<file path="config.mk">
export PLATFORM = asap7
export DESIGN_NAME = count_pwm_generator
export DESIGN_NICKNAME = d
export VERILOG_FILES = /design/src/rtl/count_pwm_generator.sv
export SDC_FILE = /design/constraint.sdc
export NUM_CORES = 1
export LEC_CHECK = 0
export BUFFER_PORTS_ARGS = -buffer_cell BUFx2_ASAP7_75t_R
export CAP_MARGIN = 20
export CORE_MARGIN = 1.5
export CORE_UTILIZATION = 51
export CORNER = BC
export DETAILED_ROUTE_END_ITERATION = 12
export GPL_ROUTABILITY_DRIVEN = 0
export MAX_ROUTING_LAYER = M5
export PLACE_DENSITY = 0.84
export RECOVER_POWER = 100
export SLEW_MARGIN = 15
export SYNTH_ARGS = -nofsm -noshare
export SYNTH_HDL_FRONTEND = slang
export SYNTH_SLANG_ARGS = --single-unit
</file>
<file path="constraint.sdc">
# times in ps, capacitances in fF
create_clock -name clk -period 190 [get_ports clk]
set_input_delay 38 -clock clk [delete_from_list [all_inputs] [get_ports clk]]
set_output_delay 38 -clock clk [all_outputs]
set_load 2 [all_outputs]
</file>
<file path="src/rtl/count_pwm_generator.sv">
// count_pwm_generator: PWM aligned to an upstream free-running WIDTH-bit counter.
// Duty values are buffered in a one-entry shadow register and applied only at a
// period boundary (count wrapping from all-ones to zero). Count continuity is
// monitored and a sticky flag records any unexpected step.
module count_pwm_generator #(
    parameter int WIDTH = 4
) (
    input  logic             clk,
    input  logic             rst,
    input  logic [WIDTH-1:0] count,
    input  logic             enable,
    input  logic [WIDTH:0]   duty_in,
    input  logic             duty_valid,
    output logic             duty_ready,
    output logic             pwm_out,
    output logic             period_tick,
    output logic             seq_err
);

    localparam logic [WIDTH:0]   FULL = {1'b1, {WIDTH{1'b0}}};
    localparam logic [WIDTH-1:0] LAST = {WIDTH{1'b1}};

    typedef enum logic [1:0] {IDLE, SYNC, RUN} state_t;

    state_t           state, state_nxt;
    logic [WIDTH:0]   active_duty, pending_duty, eff_duty, duty_clamped;
    logic             pending_valid, prev_valid;
    logic [WIDTH-1:0] prev_count, expect_count;
    logic             ps, hold, step_err, accept;
    logic             apply, pwm_nxt, tick_nxt, err_set;

    assign duty_clamped = (duty_in > FULL) ? FULL : duty_in;
    assign expect_count = prev_count + 1'b1;

    // Period start: a genuine wrap from the last count back to zero.
    assign ps       = prev_valid && (count == '0) && (prev_count == LAST);
    // Counter parked at zero (upstream held in reset) is not an error.
    assign hold     = (count == '0) && (prev_count == '0);
    assign step_err = prev_valid && (count != expect_count) && !ps && !hold;

    assign duty_ready = rst && !pending_valid;
    assign accept     = duty_valid && duty_ready;

    // A pending duty takes effect on the very cycle of the boundary it is applied at.
    assign eff_duty = (ps && pending_valid) ? pending_duty : active_duty;

    // State register.
    always_ff @(posedge clk) begin
        if (!rst) state <= IDLE;
        else      state <= state_nxt;
    end

    // Next-state and next-output decode; enable=0 wins over all other events.
    always_comb begin
        state_nxt = state;
        pwm_nxt   = 1'b0;
        tick_nxt  = 1'b0;
        err_set   = 1'b0;
        apply     = 1'b0;
        case (state)
            IDLE: begin
                if (enable) state_nxt = SYNC;
            end
            SYNC: begin
                if (!enable) begin
                    state_nxt = IDLE;
                end else if (ps) begin
                    state_nxt = RUN;
                    apply     = 1'b1;
                    tick_nxt  = 1'b1;
                    pwm_nxt   = ({1'b0, count} < eff_duty);
                end
            end
            RUN: begin
                if (!enable) begin
                    state_nxt = IDLE;
                end else if (step_err) begin
                    state_nxt = SYNC;
                    err_set   = 1'b1;
                end else if (hold) begin
                    state_nxt = SYNC;
                end else begin
                    pwm_nxt = ({1'b0, count} < eff_duty);
                    if (ps) begin
                        apply    = 1'b1;
                        tick_nxt = 1'b1;
                    end
                end
            end
            default: state_nxt = IDLE;
        endcase
    end

    // Datapath: outputs, shadow buffer, count history, sticky error.
    always_ff @(posedge clk) begin
        if (!rst) begin
            pwm_out       <= 1'b0;
            period_tick   <= 1'b0;
            seq_err       <= 1'b0;
            active_duty   <= '0;
            pending_duty  <= '0;
            pending_valid <= 1'b0;
            prev_count    <= '0;
            prev_valid    <= 1'b0;
        end else begin
            pwm_out     <= pwm_nxt;
            period_tick <= tick_nxt;
            prev_count  <= count;
            prev_valid  <= 1'b1;
            if (err_set) seq_err <= 1'b1;
            // Apply and accept are exclusive: accept needs an empty buffer.
            if (apply && pending_valid) begin
                active_duty   <= pending_duty;
                pending_valid <= 1'b0;
            end else if (accept) begin
                pending_duty  <= duty_clamped;
                pending_valid <= 1'b1;
            end
        end
    end

endmodule

</file>
# After elaboration in Yosys (flattened, before gate mapping)
# Index checks and enable logic that the tools add are counted.
[totals] input_bits=13 regBits=21 rom_bits=0 elab_cells=65 latch_bits=0 n_memories=0 ramBits=0
[op_classes] n_reduce_logical=19 muxes=25 addsub=1 div=0 n_shift=0 bitwise=2 eq_ne=7 magnitude_cmp=2 multipliers=0
[ops] cell="$mux 1" n=14
[ops] cell="$mux 2" n=6
[ops] cell="$logic_and 1x1->1" n=10
[ops] cell="$mux 5" n=2
[ops] cell="$logic_not 4->1" n=2
[ops] cell="$pmux 2 s3" n=1
[ops] cell="$gt 5x5->1 const B" n=1
[ops] cell="$lt 4x5->1" n=1
[ops] cell="$add 4x1->4 const B" n=1
[ops] cell="$eq 4x4->1 const B" n=1
[ops] cell="$ne 4x4->1" n=1
[ops] cell="$ne 4x4->1 const B" n=1
[ops] cell="$pmux 1 s2" n=2
[ops] cell="$logic_not 1->1" n=3
[ops] cell="$ne 3x3->1 const B" n=1
[ops] cell="$reduce_and 3->1" n=1
[ops] cell="$eq 2x1->1 const B" n=1
[ops] cell="$eq 2x2->1 const B" n=1
[ops] cell="$logic_not 2->1" n=1
[ops] cell="$ne 2x2->1 const B" n=1
[ops] cell="$not 1->1" n=2
[ops] cell="$reduce_and 2->1" n=1
[ops] cell="$reduce_or 2->1" n=1

# Logic depth before layout (Yosys ltp)
# Gate-level depths: netlist of the first run.
[logic_depth] ltp_word=12 depth_mapped=8

# Worst setup path before layout of the first run
# OpenSTA, ideal clock, no wires.
[synth_path] path_kind="input to register" startpoint="input count[1]" endpoint="register pwm_out" setup_slack_ps=-16.9 required_time_ps=179.9 path_stages=7 arrival_ps=196.8 path_buffers=1 setup_time_ps=10.1 cell_sequence="BUFx6f -> OR4x2 -> NOR3x1 -> OR3x4 -> AND4x1 -> AOI221x1 -> OA211x2"
[synth_between] elab_chain_cells=10
[synth_rtl] element="start: declaration" line="10" text="input logic [WIDTH-1:0] count,"
[synth_rtl] element="$logic_not 4->1" line="36, 38"
[synth_rtl] element="$logic_and 1x1->1 (2 in a row)" line="36" text="assign ps = prev_valid && (count == '0) && (prev_count == LAST);"
[synth_rtl] element="$logic_and 1x1->1" line="45" text="assign eff_duty = (ps && pending_valid) ? pending_duty : active_duty;"
[synth_rtl] element="$mux 5" line="45"
[synth_rtl] element="$lt 4x5->1" line="71, 83"
[synth_rtl] element="$mux 1" line="80" text="end else if (hold) begin"
[synth_rtl] element="$mux 1" line="77" text="end else if (step_err) begin"
[synth_rtl] element="$mux 1" line="75" text="if (!enable) begin"
[synth_rtl] element="$pmux 1 s2 *" line="60" text="case (state)"
[synth_rtl] element="end signal: assignment" line="106" text="pwm_out <= pwm_nxt;"
[synth_rtl] element="end: declaration" line="15" text="output logic pwm_out,"
# Mark *: on every way between the ends. The rest lies on a longest branch, timed or not.
# A chain may end at the register's enable or synchronous reset.

# Final worst setup path of the first run
[layout_path] startpoint="register prev_count[1]" endpoint="register pwm_out"
[layout_between] elab_chain_cells=9
[layout_rtl] element="start: declaration" line="28" text="logic [WIDTH-1:0] prev_count, expect_count;"
[layout_rtl] element="start signal: assignment" line="108" text="prev_count <= count;"
[layout_rtl] element="$eq 4x4->1" line="36"
[layout_rtl] element="$logic_and 1x1->1" line="36"
[layout_rtl] element="$logic_and 1x1->1" line="45"
[layout_rtl] element="$mux 5" line="45"
[layout_rtl] element="$lt 4x5->1" line="71, 83"
[layout_rtl] element="$mux 1" line="80"
[layout_rtl] element="$mux 1" line="77"
[layout_rtl] element="$mux 1" line="75"
[layout_rtl] element="$pmux 1 s2 *" line="60"
# Marks and branches as above.

==> results of run 1 <==
[routing by layer]
layer | GRT usage | wire, um
M2 | 0.1026 | 124
M3 | 0.09847 | 140
M4 | 0.01971 | 18
M5 | 0.01623 | 8
M6 | - | 0
M7 | - | 0
[cell families after synthesis]
family,Yosys count,share of synthesized area
compound gates,29,0.2021
buf+inv,19,0.06649
flops,21,0.3723
xor+xnor,2,0.01950
simple gates,56,0.3395
[power by group]
group          total [mW]  internal, mW  switching (mW)  leakage, nW
Combinational      0.0519        0.0271          0.0248         10.2
Clock              0.0785        0.0282          0.0502        0.174
Sequential          0.173         0.170         0.00374         3.41
Total               0.304         0.225          0.0787         13.8
[registers in the layout, summed over array words and instances, names as in the netlist]
signal	cells
pwm_out	1
prev_valid	1
state	2
prev_count	4
period_tick	1
active_duty	5
pending_duty	5
seq_err	1
pending_valid	1
[worst max-delay path, delay by kind of cell (launching register included)]
family	cells	cell delay, ps
compound gates	4	75
flops	1	44
xor+xnor	1	24
simple gates	1	19
buf+inv	1	17
[final timing paths]
kind	from	end	slack (ps)	cells after the start
worst max-delay path	prev_count[1]	pwm_out	4	7
worst min-delay path	enable	period_tick	19	2
worst max register to register	prev_count[1]	pwm_out	4	7
worst min register to register	seq_err	seq_err	47	2
[through the flow]
step	total power, mW	hold slack (ps)	setup TNS (ps)	util	std cells
after global routing	0.3106	17.85	0	0.6678	198
after CTS	0.3040	18.66	0	0.6697	198
after floorplan	0.2129	28.80	-76.61	-	127
final	0.3036	18.91	0	0.6678	198
after detailed placement	0.2322	46.65	-126.3	0.6601	194
after global placement	0.2312	46.35	-111.7	0.6601	194
[cell type report]
| type | instances | area (um^2) | share of cell area |
|---|---|---|---|
| Sequential cell | 21 | 6.124 | 0.3024 |
| Inverter | 15 | 0.6561 | 0.03240 |
| Multi-Input combinational cell | 87 | 9.331 | 0.4608 |
| Tap cell | 40 | 1.166 | 0.05760 |
| Timing Repair Buffer | 31 | 2.683 | 0.1325 |
| Clock buffer | 4 | 0.2916 | 0.01440 |
[synth_stat cells]
cell type / n
OAI21x1: 4
AND4x1: 3
AND2x2: 13
NAND3x2: 1
NAND2x1: 13
OR3x1: 6
BUFx2: 2
BUFx6f: 2
OR3x2: 1
XOR2x2: 1
OR3x4: 4
INVx1: 15
AOI221x1: 1
AOI211x1: 1
AO32x1: 1
OR4x1: 1
OA211x2: 10
DFFHQNx1: 21
NOR3x1: 2
OA21x2: 5
OR4x2: 3
AND3x1: 6
AO21x1: 5
OA22x2: 1
AO21x2: 1
XNOR2x2: 1
OR2x2: 1
NOR2x1: 2
==> run_results.csv, run 1 <==
group,metric,value,unit
run_status,status,"completed",
synth,ys_ff_latch,21,
global_routing,grt_pass1_vias,1134,
clock_tree,root_buffer,"BUFx2",
clock_tree,cts_sinks,21,
clock_tree,cts-resized-gates,0,
synth,ys_seq_area_frac,0.3723,
sta,fin_crit,186.0,ps
floorplanning,die-area,75.31,um^2
worst_setup_path,start_kind,"register",
power_and_ir_drop,ir_drop,10090,uV
route,via_count,1169,
worst_setup_path,crit_path_max_fanout,5,
power_and_ir_drop,pwr_density_cell,14990,nW/um^2
floorplanning,fp-row-count,20,
sta,slew_headroom,0.8720,
sta,worst_slack,4.030,ps
cells_and_area,final_area,20.25,um^2
cells_and_area,final_nets,172,
placed_design,placedInstanceArea,20.02,um^2
worst_setup_path,endpoint_kind,"register",
route,drt-total-wl,291,um
floorplanning,start_util,0.5423,
route,first_pass_iters,3,
worst_setup_path,arrival,214,ps
clock_tree,clk_pin_slew,26,ps
cells_and_area,area_growth,23.14,%
sta,setup_violations,0,
sta,slew_viol_final,0,
synth,yosysWarnings,1,
worst_setup_path,worstPathRequired,218,ps
floorplanning,die_w,8.678,um
synth,syn-num-nets,140,
cells_and_area,insertedDiodeCount,0,
worst_setup_path,crit_chain,"BUFx6f -> XNOR2x2 -> OR3x1 -> AO32x1 -> AOI211x1 -> OA21x2 -> OA211x2",
route,post_drt_wl_per_cell,1.470,um
sta,tightest_slew,40.96,ps
run,cap_violations,0,
clock_tree,postCtsSetupRepairBufs,0,
global_routing,grt_max_degree,17,
clock_tree,clockBufferDepth,2,
power_and_ir_drop,leakagePower,13.79,nW
floorplanning,ios,17,
clock_tree,clk_latency,34,ps
placed_design,numPortBuffers,16,
worst_hold_path,hold_class,"input port to register",
route,postRouteAntennaNets,0,
clock_tree,cts_tree,"built",
synth,netlist_area,16.45,um^2
clock_tree,cts_hold_buf,0,
synth,netlist.area_leader.share,0.3723,
cells_and_area,final_common_cell,"BUFx2",
sta,max_freq,5.377,GHz
sta,rsz0062_at_grt,"no",
clock_tree,h-tree-depth,1,
worst_setup_path,cp_slowest_cell,"DFFHQNx1",
route,drt_iter0_markers,46,
synth,yosysTopAreaCell,"DFFHQNx1",
global_routing,gr-usage-all-layers,0.06343,
worst_setup_path,max_stage_delay,44,ps
sta,clock_skew,2.437,ps
clock_tree,cts-buffers-inserted,3,
placed_design,dp_hpwl,243.2,um
global_routing,grt_pass1_wl,484,um
sta,hold_viol,0,
sta,fin_crit_sh,0.9788,
cells_and_area,drive_above_1_share,0.4810,
floorplanning,core_area,30.33,um^2
synth,synth.avg_cell_area,0.1295,um^2
cells_and_area,final_cell_mix,"BUFx2 (22), DFFHQNx1 (21), INVx1 (15), AND2x2 (13), NAND2x1 (13)",
cells_and_area,fillerInstances,167,
synth,synthTopCellsByArea,"DFFHQNx1 (37%), OA211x2 (7.1%), AND2x2 (6.9%)",
route,drc,0,
floorplanning,die_h,8.678,um
route,viasPerCell,5.904,
synth,netlist_instances,127,
placed_design,pre_cts_ws,-16.15,ps
worst_setup_path,path_class,"register to register",
global_routing,overflow,0,
synth,ys_types,28,
No activity file was read; power rests on OpenSTA's default activity.
==> run 2: changes to the inputs <==
- CELL_PAD_IN_SITES_DETAIL_PLACEMENT: unset -> 1
- CELL_PAD_IN_SITES_GLOBAL_PLACEMENT: unset -> 1
- CORE_UTILIZATION: 51 -> 40
==> run_results.csv, run 2 (synthesis gave the netlist of run 1 again) <==
group,metric,value,unit
sta,clock_skew,2.550,ps
floorplanning,start_util,0.4156,
global_routing,grt_pass1_vias,1271,
route,drt-total-wl,341,um
floorplanning,ios,17,
sta,hold_viol,0,
placed_design,pre_cts_ws,-20.55,ps
clock_tree,clk_pin_slew,25,ps
cells_and_area,insertedDiodeCount,0,
route,viasPerCell,5.913,
route,first_pass_iters,3,
placed_design,post-place-cells,201,
sta,max_freq,5.263,GHz
worst_setup_path,arrival,218,ps
worst_setup_path,r2r_cells,7,
run,cap_violations,0,
route,drc,0,
clock_tree,h-tree-depth,1,
cells_and_area,finalNonFillerCells,208,
global_routing,grt_max_degree,18,
global_routing,overflow,0,
floorplanning,core_area,39.57,um^2
cells_and_area,top_regs,"active_duty: 5 flops, pending_duty: 5 flops, prev_count: 4 flops",
sta,setup_violations,0,
clock_tree,clockBufferDepth,2,
worst_setup_path,crit_path_max_fanout,3,
route,drt_iter0_markers,29,
cells_and_area,area_growth,26.95,%
clock_tree,cts_tree,"built",
sta,fin_crit_sh,1.000,
power_and_ir_drop,pwr_density_cell,16110,nW/um^2
worst_hold_path,min_path_cells,2,
cells_and_area,fillerInstances,279,
cells_and_area,drive_above_1_share,0.5062,
cells_and_area,final_cell_mix,"DFFHQNx1 (21), BUFx2 (21), INVx1 (15), BUFx3 (15)",
clock_tree,cts-buffers-inserted,3,
clock_tree,root_buffer,"BUFx2",
sta,rsz0062_at_grt,"yes",
route,via_count,1230,
cells_and_area,final_nets,176,
global_routing,grt_pass1_wl,559,um
sta,fin_tns_setup,0,ps
cells_and_area,final_util,0.5276,
floorplanning,die_w,9.412,um
worst_setup_path,endpoint_kind,"register",
floorplanning,die-area,88.59,um^2
worst_setup_path,worstPathRequired,218,ps
sta,slew_headroom,0.8846,
worst_setup_path,path_class,"register to register",
cells_and_area,seqCellArea,6.124,um^2
global_routing,gr-usage-all-layers,0.06269,
clock_tree,clk_latency,35,ps
placed_design,dp_hpwl,268.9,um
floorplanning,die_h,9.412,um
power_and_ir_drop,leakagePower,14.18,nW
route,postRouteAntennaNets,0,
power_and_ir_drop,ir_drop,5145,uV
floorplanning,fp-row-count,23,
placed_design,numPortBuffers,16,
sta,worst_slack,0.005371,ps
worst_hold_path,hold_class,"input port to register",
sta,tightest_slew,36.92,ps
worst_setup_path,start_kind,"register",
sta,fin_crit,190.0,ps
cells_and_area,multi_input_area,9.535,um^2
route,post_drt_wl_per_cell,1.639,um
run_status,status,"completed",
sta,slew_viol_final,0,
clock_tree,cts_sinks,21,
-- run 2: cell types whose count changed in the layout (fill, tap and decap cells not counted), sizes merged --
cell / previous run / this run
BUF: 35 / 38
NAND3: 1 / 2
-- run 2: power breakdown --
group	internal [mW]	switching (mW)	total, mW
combinational	0.0276	0.0260	0.0535
clock	0.0571	0.0526	0.110
sequential	0.170	0.00358	0.173
-- run 2: area by class of cell --
| type | count | area share |
|---|---|---|
| Tap cell | 46 | 0.06425 |
| Timing Repair Buffer | 34 | 0.1327 |
| Multi-Input combinational cell | 88 | 0.4567 |
| Inverter | 15 | 0.03142 |
| Sequential cell | 21 | 0.2933 |
| Clock buffer | 4 | 0.02165 |
-- run 2: final timing paths --
check,startpoint,end,slack (ps)
max,prev_count[1],pwm_out,0.005
min,rst,seq_err,18
max reg2reg,prev_count[1],pwm_out,0.005
min reg2reg,seq_err,seq_err,47
-- run 2: metal layers --
metal / vias to the layer above / global-route usage / wire, um
M1: 510 / - / -
M4: 15 / 0.01480 / 19
M7: - / - / 0
M6: 0 / - / 0
M3: 52 / 0.09681 / 167
M5: 0 / 0.01439 / 10
M2: 653 / 0.1067 / 144
-- run 2: what timing repair did --
item,CTS,global route
setup buffers,1,1
gates resized for setup,1,0
pin swaps,1,4
cloned,0,1
hold buffers,0,0
setup endpoints to repair,1,7
endpoints found under the hold margin,0,0
-- run 2: stage by stage --
| stage | area, um^2 | total power [mW] | hold WS [ps] |
|---|---|---|---|
| floorplan | 16.69 | 0.2129 | 28.80 |
| global placement | 20.11 | 0.2309 | 46.37 |
| detailed placement | 20.11 | 0.2318 | 46.30 |
| CTS | 20.66 | 0.3366 | 17.28 |
| global route | 20.88 | 0.3437 | 16.93 |
| finish | 20.88 | 0.3364 | 17.72 |
-- run 2: worst max-delay path, cell delays in order, from the launching register on --
cell      delay (ps)
DFFHQNx1          46
BUFx3             17
XNOR2x2           24
OR3x1             19
AO32x1            26
AOI211x1          11
OA21x2            18
OA211x2           20
==> run 3: changes to the inputs <==
- RECOVER_POWER: 100 -> unset
==> run_results.csv, run 3 (synthesis gave the netlist of run 1 again) <==
group,metric,value,unit
global_routing,overflow,0,
global_routing,gr-usage-all-layers,0.06269,
placed_design,dp_hpwl,268.9,um
cells_and_area,final_util,0.5284,
cells_and_area,multi_input_area,9.535,um^2
run_status,failed_checks,"setup timing",
route,drt_iter0_markers,25,
worst_setup_path,crit_path_max_fanout,3,
worst_setup_path,reg2reg_to,"pwm_out",
global_routing,grt_pass1_vias,1271,
worst_setup_path,r2r_cells,7,
worst_setup_path,arrival,218,ps
power_and_ir_drop,p_sw_frac,0.2451,
worst_hold_path,hold_class,"input port to register",
sta,fin_crit,190.3,ps
cells_and_area,top_regs,"active_duty: 5 flops, pending_duty: 5 flops, prev_count: 4 flops",
sta,fin_crit_sh,1.001,
sta,tightest_slew,34.35,ps
route,postRouteAntennaNets,0,
run,cap_violations,0,
worst_hold_path,min_path_cells,2,
worst_setup_path,path_class,"register to register",
cells_and_area,final_nets,176,
floorplanning,die_w,9.412,um
clock_tree,clk_pin_slew,26,ps
power_and_ir_drop,intPower,0.2546,mW
floorplanning,die_h,9.412,um
worst_hold_path,hold_end,"seq_err",
power_and_ir_drop,power_switching,0.08265,mW
floorplanning,core_area,39.57,um^2
sta,rsz0062_at_grt,"yes",
clock_tree,cts_sinks,21,
cells_and_area,drive_above_1_share,0.5062,
sta,clock_skew,2.371,ps
clock_tree,h-tree-depth,1,
clock_tree,cts-buffers-inserted,3,
cells_and_area,final_cell_mix,"DFFHQNx1 (21), BUFx2 (19), BUFx3 (17), INVx1 (15)",
floorplanning,ios,17,
sta,slew_headroom,0.8927,
sta,worst_slack,-0.2767,ps
sta,hold_viol,0,
clock_tree,cts_tree,"built",
cells_and_area,insertedDiodeCount,0,
sta,holdWs,17.74,ps
power_and_ir_drop,pwr_density_cell,16130,nW/um^2
cells_and_area,fillerInstances,277,
route,viasPerCell,5.966,
sta,setup_violations,1,
route,post_drt_wl_per_cell,1.644,um
worst_setup_path,r2r_slack,-0.3,ps
clock_tree,root_buffer,"BUFx2",
worst_setup_path,worstPathRequired,218,ps
clock_tree,cts_hold_buf,0,
floorplanning,die-area,88.59,um^2
cells_and_area,area_growth,27.13,%
power_and_ir_drop,ir_drop,5155,uV
worst_hold_path,holdCritStartpoint,"rst",
route,via_count,1241,
clock_tree,clk_latency,35,ps
global_routing,grt_max_degree,18,
power_and_ir_drop,leakagePower,14.23,nW
cells_and_area,seqCellArea,6.124,um^2
route,drc,0,
sta,max_freq,5.256,GHz
worst_setup_path,endpoint_kind,"register",
cells_and_area,final_common_cell,"DFFHQNx1",
sta,slew_viol_final,0,
floorplanning,start_util,0.4156,
floorplanning,fp-row-count,23,
global_routing,grt_pass1_wl,559,um
clock_tree,clockBufferDepth,2,
power_and_ir_drop,p_comb_frac,0.160,
power_and_ir_drop,clockPowerShare,0.327,
route,drt-total-wl,342,um
placed_design,numPortBuffers,16,
worst_setup_path,start_kind,"register",
worst_setup_path,rr_startpoint,"prev_count[1]",
route,first_pass_iters,3,
run_status,status,"complete, but fails checks",
power_and_ir_drop,seq_power_share,0.513,
-- run 3: cell count changes in the layout (fill, tap and decap cells not counted) --
cell   change
BUFx2      -2
BUFx3      +2
-- run 3: through the flow --
step | cell area [um^2] | std cells | total power [mW] | setup WS (ps) | setup TNS (ps)
floorplan | 16.69 | 127 | 0.2129 | -12.70 | -76.61
global placement | 20.11 | 201 | 0.2309 | -18.18 | -122.3
detailed placement | 20.11 | 201 | 0.2318 | -20.55 | -146.2
CTS | 20.66 | 206 | 0.3366 | 0.08786 | 0
global route | 20.91 | 208 | 0.3441 | -6.025 | -11.74
finish | 20.91 | 208 | 0.3373 | -0.2767 | -0.2767
-- run 3: layer usage --
layer,wire length (um),vias up,GRT usage,part of all wire
M1,-,510,-,-
M2,146,660,0.1067,0.43
M6,0,0,-,0
M3,166,56,0.09681,0.49
M5,10,0,0.01439,0.029
M4,18,15,0.01480,0.053
M7,0,-,-,0
-- run 3: cell type report --
type	instances	share of cell area
Tap cell	46	0.06416
Multi-Input combinational cell	88	0.4561
Clock buffer	4	0.02162
Inverter	15	0.03138
Timing Repair Buffer	34	0.1339
Sequential cell	21	0.2929
-- run 3: power groups by stage --
stage	Sequential [mW]	Combinational (mW)	Clock [mW]
6_report	0.173	0.0540	0.110
5_1_grt	0.174	0.0561	0.114
4_1_cts	0.173	0.0532	0.110
3_5_place_dp	0.180	0.0521	0
3_3_place_gp	0.180	0.0513	0
2_1_floorplan	0.181	0.0318	0
-- run 3: worst max-delay path: stages, from the launching register on --
cell      delay (ps)
DFFHQNx1          46
BUFx3             17
XNOR2x2           24
OR3x1             19
AO32x1            26
AOI211x1          11
OA21x2            18
OA211x2           20
-- run 3: what timing repair did --
item	4_1_cts	5_1_grt
gates resized for setup	1	0
pin swaps	1	4
cloned	0	1
endpoints found under the setup margin	1	7
setup buffers	1	1
-- run 3: how the worst max path moves through the flow --
stage | endpoint | cells past startpoint | startpoint | slack, ps
3_5_place_dp | pwm_out | 7 | count[3] | -21
2_1_floorplan | active_duty[4] | 8 | count[1] | -13
4_1_cts | pwm_out | 7 | prev_count[1] | 0.09
5_1_grt | pwm_out | 7 | prev_count[1] | -6
6_report | pwm_out | 7 | prev_count[1] | -0.3
3_3_place_gp | pwm_out | 7 | count[3] | -18
